## config.mk

```make
export PLATFORM = ihp-sg13g2
export DESIGN_NAME = factor_game_ctrl
export DESIGN_NICKNAME = d
export VERILOG_FILES = /design/src/rtl/factor_game_ctrl.sv
export SDC_FILE = /design/constraint.sdc
export NUM_CORES = 1
export LEC_CHECK = 0
export ABC_CLOCK_PERIOD_IN_PS = 2260
export BUFFER_PORTS_ARGS = -buffer_cell sg13g2_buf_4
export CORE_UTILIZATION = 25
export DETAILED_ROUTE_END_ITERATION = 8
export GPL_ROUTABILITY_DRIVEN = 0
export SETUP_SLACK_MARGIN = 0.4
export SYNTH_ARGS = -nofsm -noshare
export SYNTH_HDL_FRONTEND = slang
export SYNTH_SLANG_ARGS = --single-unit
```

## constraint.sdc

```tcl
create_clock -name CLK -period 2.26 [get_ports CLK]
set_clock_uncertainty 0.1 [all_clocks]
set_input_delay 0.226 -clock CLK [delete_from_list [all_inputs] [get_ports CLK]]
set_output_delay 0.226 -clock CLK [all_outputs]
set_load 0.01 [all_outputs]
```

## src/rtl/factor_game_ctrl.sv

```systemverilog
// factor_game_ctrl: factor-guessing game controller (question, answer select, judge, score).
// Define FACTOR_GAME_TIMEOUT_EN to add an INPUT timeout that forces a wrong answer.
module factor_game_ctrl #(
  parameter int Q_TICKS = 50000000,
  parameter int R_TICKS = 50000000,
  parameter int ROUNDS  = 5,
  parameter int T_TICKS = 250000000
) (
  input  logic       CLK,
  input  logic       nRST,
  input  logic       BTN_START,
  input  logic       BTN_NEXT,
  input  logic       BTN_ENTER,
  output logic [3:0] STATE,
  output logic [3:0] QUE,
  output logic [3:0] SEG_Q,
  output logic [3:0] SCORE,
  output logic       LED_OK,
  output logic       LED_NG,
  output logic       DONE
);
  typedef enum logic [3:0] {
    IDLE = 4'd1, READY = 4'd2, QUESTION = 4'd3, INPUT = 4'd4, JUDGE = 4'd5, RESULT = 4'd6
  } state_t;
  localparam logic [31:0] QL = 32'(Q_TICKS - 1);
  localparam logic [31:0] RL = 32'(R_TICKS - 1);
  localparam logic [3:0]  RN = 4'(ROUNDS);
  localparam logic [3:0]  MAP [16] = '{4'd0, 4'd2, 4'd3, 4'd5, 4'd7, 4'd1, 4'd3, 4'd7,
                                       4'd9, 4'd3, 4'd0, 4'd0, 4'd0, 4'd0, 4'd0, 4'd0};
  state_t      state, state_n;
  logic [2:0]  s1, s2, s3, vld, pulse;
  logic        start, next, enter, correct, expired;
  logic [2:0]  cnt8;
  logic [31:0] timer;
  logic [3:0]  rnd, div;
  // vld keeps the edge detector blind until s3 holds a real sample, so a button held through reset never fires
  assign pulse = s2 & ~s3 & {3{vld[2]}};
  assign {enter, next, start} = pulse;
  assign div = MAP[SEG_Q];
  assign correct = !expired && div > 4'd1 && (QUE % div) == 4'd0;
  assign STATE = state;
  always_ff @(posedge CLK or negedge nRST)
    if (!nRST) begin
      s1  <= '0;
      s2  <= '0;
      s3  <= '0;
      vld <= '0;
    end else begin
      s1  <= {BTN_ENTER, BTN_NEXT, BTN_START};
      s2  <= s1;
      s3  <= s2;
      vld <= {vld[1:0], 1'b1};
    end
  always_ff @(posedge CLK or negedge nRST)
    if (!nRST) state <= IDLE;
    else state <= state_n;
  always_comb begin
    state_n = state;
    case (state)
      IDLE:     state_n = start ? READY : IDLE;
      READY:    state_n = start ? QUESTION : READY;
      QUESTION: state_n = timer == QL ? INPUT : QUESTION;
`ifdef FACTOR_GAME_TIMEOUT_EN
      INPUT:    state_n = (enter && SEG_Q != 4'd0) || timer == 32'(T_TICKS - 1) ? JUDGE : INPUT;
`else
      INPUT:    state_n = enter && SEG_Q != 4'd0 ? JUDGE : INPUT;
`endif
      JUDGE:    state_n = RESULT;
      RESULT:   state_n = timer == RL ? (rnd + 4'd1 == RN ? IDLE : READY) : RESULT;
      default:  state_n = IDLE;
    endcase
  end
`ifdef FACTOR_GAME_TIMEOUT_EN
  always_ff @(posedge CLK or negedge nRST)
    if (!nRST) expired <= 1'b0;
    else expired <= state == INPUT && state_n == JUDGE && !(enter && SEG_Q != 4'd0);
`else
  assign expired = 1'b0;
`endif
  always_ff @(posedge CLK or negedge nRST)
    if (!nRST) begin
      cnt8   <= '0;
      timer  <= '0;
      QUE    <= '0;
      SEG_Q  <= '0;
      SCORE  <= '0;
      rnd    <= '0;
      DONE   <= 1'b0;
      LED_OK <= 1'b0;
      LED_NG <= 1'b0;
    end else begin
      cnt8   <= cnt8 + 3'd1;
      timer  <= state_n != state ? '0 : timer + 32'd1;
      LED_OK <= state_n == RESULT && (state == JUDGE ? correct : LED_OK);
      LED_NG <= state_n == RESULT && (state == JUDGE ? !correct : LED_NG);
      if (state == IDLE && start) begin
        SCORE <= '0;
        rnd   <= '0;
        DONE  <= 1'b0;
      end
      if (state == READY && start) QUE <= 4'd2 + {1'b0, cnt8};
      if (state == QUESTION && state_n == INPUT) SEG_Q <= '0;
      if (state == INPUT && next && !enter) SEG_Q <= SEG_Q == 4'd9 ? 4'd1 : SEG_Q + 4'd1;
      if (state == JUDGE && correct && SCORE != 4'hf) SCORE <= SCORE + 4'd1;
      if (state == RESULT && timer == RL) begin
        rnd  <= rnd + 4'd1;
        DONE <= rnd + 4'd1 == RN;
      end
    end
endmodule

```

==> flow_summary.toml, run 1 <==
[floorplan]
pin_count = 24
n_tap_cell = 0
placementRows = 44
initial_utilization = 0.253
die-area_um2 = 41200
coreArea_um2 = 27900
die_y_um = 203
die_w_um = 203

[worst_setup_path]
crit_buf_inv = 4
crit_fanout = 6
crit_chain = "buf_2, nor2_2, buf_2, buf_1, and2_1, or4_1, a22oi_1, xnor2_1, nor4_2, buf_2, nor2_1, mux2_1"
cp.required_ps = 2330
rrSetupSlack_ps = 500
crit_family = "simple AND/OR/NAND/NOR gates"
cp_data_arrival_time_ps = 1830
max_stage_delay_ps = 210
crit_path_start_kind = "flop"
worst_path_max_delay_cell = "dfrbpq_2"
cp_common_cell = "buf_2"
critical_path_class = "flop to flop"
crit_path_end_kind = "flop"

[clock_network]
clk_path_buf_depth = 2
htreeDepth = 4
clkTransAtPathRegs_ps = 30
clk_latency_ps = 290
clockRootBuffer = "buf_8"
cts.sink_count = 69
numCtsBuffers = 17
cts_tree = "built"

[timing]
fanout_violations = 1
hold_viol = 0
setup_viol = 0
max_slew_margin = 0.769
worst_pin_slew_ps = 579
setup_tns_ps = 0
timing.fmax_mhz = 568
min_period_ps = 1760
finalCritPeriodShare = 0.779
maxSlewViolCount = 0
fin_hold_ws_ps = 50.4
rsz0062_at_grt = "no"

[route]
dr_total_vias = 3084
via_per_inst = 6.11
drcViolationCount = 0
drtAntennaViolNets = 0
wl_metal3_um = 4940
wire_per_inst_um = 23.5
drtIter0Drc = 107
dr_wl_metal4_um = 236
routed_wl_um = 11900
first_pass_iters = 4
metal2Wirelength_um = 6700

[global_route]
grt_max_degree = 17
grt_pass1_wl_um = 19700
grt_overflow = 0
grt_pass1_vias = 3151
grt_usage = 0.0408
antenna_found_initial = 0

[final_layout]
diodes = 0
fin_util = 0.297
design_area_um2 = 8270
area_delta_synth_final_pct = 17.3
stdcell_count = 505
layout_common_cells = "64 x dfrbpq_1, 49 x nor2_1, 43 x nand2_1"
nets = 501
final_layout_size_suffix_gt1_frac = 0.143
layout_commonest_cell = "dfrbpq_1"

[logic_synthesis]
ys.flop_type = "dfrbpq_1"
yosys.area.top_type = "dfrbpq_1"
yosysTopAreaCellShare = 0.479
synth_area_leaders = "dfrbpq_1 48%, nor2_1 5.0%, nand2_1 4.4%, xor2_1 4.1%, xnor2_1 3.5%"
syn_nets = 437
ys_ff_latch = 69
syn_inst = 432
yosys_warnings = 1
avgSynthCellArea_um2 = 16.3
synth_area_um2 = 7050
yosysSeqAreaShare = 0.479
synth_cell_types = 36

[placement]
dp_cells = 464
dpl.hpwl_um = 8900
placed_area_um2 = 7280
numPortBuffers = 22

[power]
p_sw_frac = 0.194
p_comb_frac = 0.108
p_sw_w = 0.000714
p_int_w = 0.00297
cellPowerDensity_nw_per_um2 = 446
p_seq_frac = 0.487
p_clk_frac = 0.405
ir_drop_v = 0.00774
leakage_nw = 1270

[min_path]
hold_path_class = "input pin to async pin"

[outcome]
violations = "max-fanout violations"
status = "finished, violations left"

[job]
drv_cap = 0
-- layout make-up --
cell class / instances / area [µm²]
sequential: 69 / 3390
clock buffer: 17 / 749
timing repair buffer: 74 / 764
tie: 2 / 14.5
fill: 1854 / 19600
clock inverter: 11 / 59.9
multi-input combinational: 312 / 3190
inverter: 20 / 109
-- cell usage after synthesis, types with 2 or more instances --
library cell and instances:
a21o_1 5, a21oi_1 21, a221oi_1 4, a22oi_1 5, and2_1 12, and3_1 6, and4_1 3, and4_2 2
buf_1 6, buf_2 8, buf_4 10, buf_8 5, dfrbpq_1 69, inv_1 20, mux2_1 5, nand2_1 43
nand2b_1 9, nand3_1 22, nand3b_1 4, nand4_1 16, nor2_1 49, nor2_2 4, nor2b_1 6, nor3_1 8
nor3_2 2, nor4_1 7, nor4_2 3, o21ai_1 25, or2_1 4, or3_1 5, or4_1 4, xnor2_1 17
xor2_1 20
-- per-stage QoR --
step	total power [W]	worst slack (ps)
after floorplan	0.00206	638
after global placement	0.00218	373
after detailed placement	0.00219	384
after CTS	0.00371	416
after global routing	0.00384	403
final	0.00369	500
-- power groups by stage --
stage	sequential (W)	clock, W	combinational [W]
after floorplan	0.00179	0	0.000270
after detailed placement	0.00181	0	0.000381
after global routing	0.00181	0.00158	0.000447
after CTS	0.00180	0.00153	0.000388
final	0.00180	0.00150	0.000397
after global placement	0.00180	0	0.000374
-- flip-flops by register name (all words and copies together) (netlist names), 4 cells and up --
register,cells
QUE,4
SCORE,4
SEG_Q,4
rnd,4
timer,32
-- worst reg2reg max path, stage delays in order, from the launching register on --
cell and delay (ps):
dfrbpq_2 210, buf_2 120, nor2_2 70, buf_2 90, buf_1 70, and2_1 70, or4_1 160, a22oi_1 120
xnor2_1 130, nor4_2 50, buf_2 100, nor2_1 140, mux2_1 190
-- per-layer routing --
| metal | global-route usage | share of wire |
|---|---|---|
| Metal5 | 0 | 0 |
| Metal4 | 0 | 0.020 |
| Metal3 | 0.0624 | 0.42 |
| Metal2 | 0.106 | 0.56 |
-- cell families (layout without fill, tap and decap cells) --
logic type,Yosys count,in the layout,synth area share
compound gates,60,60,0.0841
xor+xnor,37,37,0.0761
buf+inv,49,122,0.0692
flops,69,69,0.479
mux,5,5,0.0129
other cells,2,2,0.00206
simple gates,210,210,0.276
-- repair_timing --
action | in CTS | in global routing
hold buffers | 3 | 0
endpoints found under the hold margin | 3 | 0
endpoints found under the setup margin | 16 | 36
pin swaps | 2 | 3
resized for setup | 2 | 17
setup buffers | 2 | 8
-- worst paths after layout --
path	from	to	cells past startpoint
max in group asynchronous	nRST	SCORE[3]	4
min in group CLK	vld[1]	vld[2]	0
min reg2reg	vld[1]	vld[2]	0
min	nRST	timer[14]	1
max reg2reg	SEG_Q[2]	SCORE[2]	12
max	SEG_Q[2]	SCORE[2]	12
(Power assumes the default switching activity.)
==> run 2: changes to the inputs <==
--- a/config.mk
+++ b/config.mk
@@ -5,7 +5,7 @@
 export SDC_FILE = /design/constraint.sdc
 export NUM_CORES = 1
 export LEC_CHECK = 0
-export ABC_CLOCK_PERIOD_IN_PS = 2260
+export ABC_CLOCK_PERIOD_IN_PS = 1750
 export BUFFER_PORTS_ARGS = -buffer_cell sg13g2_buf_4
 export CORE_UTILIZATION = 25
 export DETAILED_ROUTE_END_ITERATION = 8
==> constraint.sdc (replaced) <==
create_clock -name CLK -period 1.75 [get_ports CLK]
set_clock_uncertainty 0.1 [all_clocks]
set_input_delay 0.175 -clock CLK [delete_from_list [all_inputs] [get_ports CLK]]
set_output_delay 0.175 -clock CLK [all_outputs]
set_load 0.01 [all_outputs]
==> flow_summary.toml, run 2 (synthesis gave the netlist of run 1 again) <==
[clock_network]
clk_path_buf_depth = 2
numCtsBuffers = 17
htreeDepth = 4
clkTransAtPathRegs_ps = 30
clockRootBuffer = "buf_8"
cts.sink_count = 69
clk_latency_ps = 300
cts_tree = "built"

[outcome]
violations = "max-fanout violations"
status = "finished, violations left"

[worst_setup_path]
critical_path_class = "flop to flop"
cp.required_ps = 1840
crit_family = "simple AND/OR/NAND/NOR gates"
reg2reg_depth = 10
worst_path_max_delay_cell = "dfrbpq_2"
r2r_start = "SEG_Q[2]"
cp_data_arrival_time_ps = 1780
timing.rr.end = "SCORE[0]"
cp_common_cell = "and2_1"
crit_path_start_kind = "flop"
crit_buf_inv = 2
crit_chain = "buf_1, and2_1, a221oi_1, or3_1, nand3_1, and3_1, nor4_2, buf_2, mux2_1, and2_1"
cp.depth = 10
worst_setup_path_startpoint = "SEG_Q[2]"
crit_fanout = 5
cp-endpoint = "SCORE[0]"
rrSetupSlack_ps = 60
crit_path_end_kind = "flop"
max_stage_delay_ps = 220

[global_route]
grt_usage = 0.0444
grt_max_degree = 17
grt_overflow = 0
grt_pass1_wl_um = 21500
antenna_found_initial = 0
grt_pass1_vias = 3440

[timing]
max_slew_margin = 0.879
rsz0062_at_grt = "yes"
maxSlewViolCount = 0
fanout_violations = 1
finalCritPeriodShare = 0.964
fin_hold_ws_ps = 89.6
min_period_ps = 1690
setup_viol = 0
hold_viol = 0
worst_pin_slew_ps = 304
timing.fmax_mhz = 593

[placement]
dp_cells = 479
numPortBuffers = 22
dpl.hpwl_um = 9150

[route]
dr_wl_metal4_um = 875
drcViolationCount = 0
first_pass_iters = 4
wl_metal3_um = 5130
drtIter0Drc = 253
metal2Wirelength_um = 7740
wire_per_inst_um = 23.4
via_per_inst = 6.04
routed_wl_um = 13700
drtAntennaViolNets = 0
dr_total_vias = 3552

[power]
cellPowerDensity_nw_per_um2 = 554
leakage_nw = 1220
ir_drop_v = 0.0112
power_w = 0.00514

[final_layout]
stdcell_count = 588
diodes = 0
layout_common_cells = "97 x buf_1, 43 x dfrbpq_1, 39 x nand2_1"
fin_util = 0.333
final_layout_size_suffix_gt1_frac = 0.276
regMostFlops = "timer"
nets = 580
layout_commonest_cell = "buf_1"
area_delta_synth_final_pct = 31.5
largest_reg_flops = 32

[floorplan]
coreArea_um2 = 27900
pin_count = 24
placementRows = 44
initial_utilization = 0.253
die_y_um = 203
n_tap_cell = 0
die-area_um2 = 41200
die_w_um = 203

[min_path]
hold_path_class = "flop to flop"

[job]
drv_cap = 0
-- run 2: worst register-to-register path, delay by kind of cell (launching register included) --
kind,cells,stage delay (ps)
buf+inv,2,230
mux,1,160
flops,1,220
compound gates,1,150
simple gates,6,720
-- run 2: worst min path at each step --
stage	start	end	slack, ps	depth (start not counted)
finish	s1[0]	s2[0]	90	0
global placement	vld[1]	vld[2]	80	0
CTS	vld[0]	vld[1]	90	0
floorplan	s1[0]	s2[0]	80	0
global route	s1[0]	s2[0]	90	0
detailed placement	s1[0]	s2[0]	80	0
-- run 2: metal layers --
layer,part of all wire,GRT usage
Metal5,0,0
Metal4,0.064,0.00151
Metal2,0.56,0.123
Metal3,0.37,0.0604
-- run 2: repair_timing --
| item | 4_1_cts | 5_1_grt |
|---|---|---|
| pin swaps | 29 | 32 |
| hold buffers | 4 | 0 |
| hold endpoints to repair | 4 | 0 |
| setup buffers | 41 | 32 |
| setup endpoints to repair | 50 | 52 |
| resized for setup | 46 | 37 |
-- run 2: layout make-up --
type	instances	area (µm²)
Clock buffer	21	778
Clock inverter	11	59.9
Fill cell	1783	18600
Inverter	20	112
Multi-Input combinational cell	312	3380
Sequential cell	69	3430
Tie cell	2	14.5
Timing Repair Buffer	153	1500
-- run 2: metrics by stage --
stage | instance area, µm² | TNS (ps) | worst slack (ps)
finish | 9280 | 0 | 62.3
floorplan | 7310 | 0 | 224
detailed placement | 7530 | 0 | 28.4
CTS | 8920 | 0 | 138
global placement | 7530 | 0 | 93.4
global route | 9280 | -64.9 | -39.2
-- run 2: power by group --
part | internal (W) | switching, W
registers | 0.00227 | 0.0000674
clock network | 0.00141 | 0.000580
logic | 0.000378 | 0.000437
==> run 3: changes to the inputs <==
--- a/config.mk
+++ b/config.mk
@@ -7,9 +7,11 @@
 export LEC_CHECK = 0
 export ABC_CLOCK_PERIOD_IN_PS = 1750
 export BUFFER_PORTS_ARGS = -buffer_cell sg13g2_buf_4
-export CORE_UTILIZATION = 25
+export CORE_UTILIZATION = 60
 export DETAILED_ROUTE_END_ITERATION = 8
 export GPL_ROUTABILITY_DRIVEN = 0
+export HOLD_SLACK_MARGIN = 0.05
+export PLACE_DENSITY = 0.91
 export SETUP_SLACK_MARGIN = 0.4
 export SYNTH_ARGS = -nofsm -noshare
 export SYNTH_HDL_FRONTEND = slang
==> flow_summary.toml, run 3 (synthesis gave the netlist of run 1 again) <==
[final_layout]
regMostFlops = "timer"
area_delta_synth_final_pct = 23.2
layout_commonest_cell = "buf_1"
stdcell_count = 561
nets = 553
largest_reg_flops = 32
final_layout_size_suffix_gt1_frac = 0.264
layout_common_cells = "76 x buf_1, 58 x dfrbpq_1, 35 x nor2_2"
diodes = 0

[timing]
maxSlewViolCount = 0
fanout_violations = 1
hold_viol = 0
min_period_ps = 1680
timing.fmax_mhz = 597
worst_pin_slew_ps = 317
rsz0062_at_grt = "yes"
finalCritPeriodShare = 0.958
setup_viol = 0
setup_tns_ps = 0
max_slew_margin = 0.873

[clock_network]
clkTransAtPathRegs_ps = 30
clk_latency_ps = 330
numCtsBuffers = 17
htreeDepth = 4
cts.sink_count = 69
clk_path_buf_depth = 2
cts_tree = "built"
clockRootBuffer = "buf_4"

[global_route]
top_usage_layer = "Metal2"
antenna_found_initial = 0
use_metal3 = 0.120
grt_max_degree = 17
grt_pass1_wl_um = 21200
grt_overflow = 0
grt_use_metal2 = 0.258
grt_usage = 0.0910
gr-usage-metal4 = 0.00341
grt_pass1_vias = 3411

[power]
p_clk_frac = 0.278
ir_drop_v = 0.00747
leakage_nw = 242
cellPowerDensity_nw_per_um2 = 490
p_sw_w = 0.000930
p_int_w = 0.00332
p_comb_frac = 0.175
p_seq_frac = 0.547
p_sw_frac = 0.219

[route]
drtIter0Drc = 373
drtAntennaViolNets = 0
first_pass_iters = 4
dr_wl_metal4_um = 976
dr_total_vias = 3549
routed_wl_um = 13200
via_per_inst = 6.33
wire_per_inst_um = 23.5
wl_metal3_um = 4970
metal2Wirelength_um = 7220
drcViolationCount = 0

[worst_setup_path]
max_stage_delay_ps = 220
crit_path_end_kind = "flop"
worst_path_max_delay_cell = "and4_2"
crit_fanout = 5
crit_chain = "and4_2, nand4_1, buf_2, nor4_2, nand4_1, nor2_2, buf_1, nand2_2, xor2_1, nor2_1"
critical_path_class = "flop to flop"
crit_path_start_kind = "flop"
cp_data_arrival_time_ps = 1780
cp_common_cell = "nand4_1"
cp.required_ps = 1850

[floorplan]
die_w_um = 143
coreArea_um2 = 11400
pin_count = 24
initial_utilization = 0.617
placementRows = 28
n_tap_cell = 0
die-area_um2 = 20600
die_y_um = 143

[job]
drv_cap = 0

[min_path]
hold_path_class = "flop to flop"

[placement]
dpl.hpwl_um = 8440
numPortBuffers = 22
dp_cells = 471

[outcome]
status = "finished, violations left"
violations = "max-fanout violations"
[run 3: cell count changes in the layout (fill, tap and decap cells not counted), sizes merged]
cell / change
buf: -26
dlygate4sd3: -1
[run 3: layer usage]
metal | vias up | share of wire
Metal5 | - | 0.0033
Metal2 | 1584 | 0.55
Metal3 | 185 | 0.38
Metal4 | 6 | 0.074
Metal1 | 1774 | -
[run 3: layout make-up]
type	instances	area, µm²
Clock buffer	21	421
Inverter	20	109
Timing Repair Buffer	126	1280
Tie cell	2	14.5
Sequential cell	69	3400
Multi-Input combinational cell	312	3400
Fill cell	439	2740
Clock inverter	11	59.9
[run 3: critical path, delay by kind of cell, from the launching register on]
| kind | cells | cell delay, ps |
|---|---|---|
| simple gates | 7 | 900 |
| flops | 1 | 190 |
| xor+xnor | 1 | 120 |
| buf+inv | 2 | 230 |
[run 3: power by group through the flow]
stage,Clock [W],Combinational [W],Sequential (W)
final,0.00118,0.000745,0.00233
after global routing,0.00128,0.000808,0.00233
after CTS,0.00120,0.000690,0.00232
after detailed placement,0,0.000533,0.00234
after global placement,0,0.000516,0.00234
after floorplan,0,0.000586,0.00232
[run 3: worst paths after layout]
check / startpoint / end / slack (ps) / cells after the start
worst max-delay path: timer[0] / timer[30] / 70 / 10
max in group asynchronous: nRST / timer[29] / 1110 / 3
min in group asynchronous: nRST / timer[13] / 120 / 2
worst max register to register: timer[0] / timer[30] / 70 / 10
worst min register to register: s1[0] / s2[0] / 90 / 0
worst min-delay path: s1[0] / s2[0] / 90 / 0
[run 3: repair_timing]
item	in CTS	in global routing
hold buffers	3	0
gates resized for setup	38	32
hold endpoints to repair	3	0
cloned	0	0
pin swaps	29	19
setup buffers	41	14
endpoints found under the setup margin	49	55
[run 3: through the flow]
| stage | cell area (µm²) | utilization | setup slack [ps] | hold slack [ps] | power (W) |
|---|---|---|---|---|---|
| 6_report | 8690 | 0.760 | 73.9 | 91.9 | 0.00425 |
| 5_1_grt | 8690 | 0.760 | -12.6 | 99.8 | 0.00442 |
| 4_1_cts | 8470 | 0.741 | 136 | 91.4 | 0.00421 |
| 3_5_place_dp | 7470 | 0.654 | 21.7 | 84.2 | 0.00288 |
| 3_3_place_gp | 7470 | 0.654 | 73.2 | 84.2 | 0.00286 |
| 2_1_floorplan | 7310 | - | 224 | 83.6 | 0.00291 |
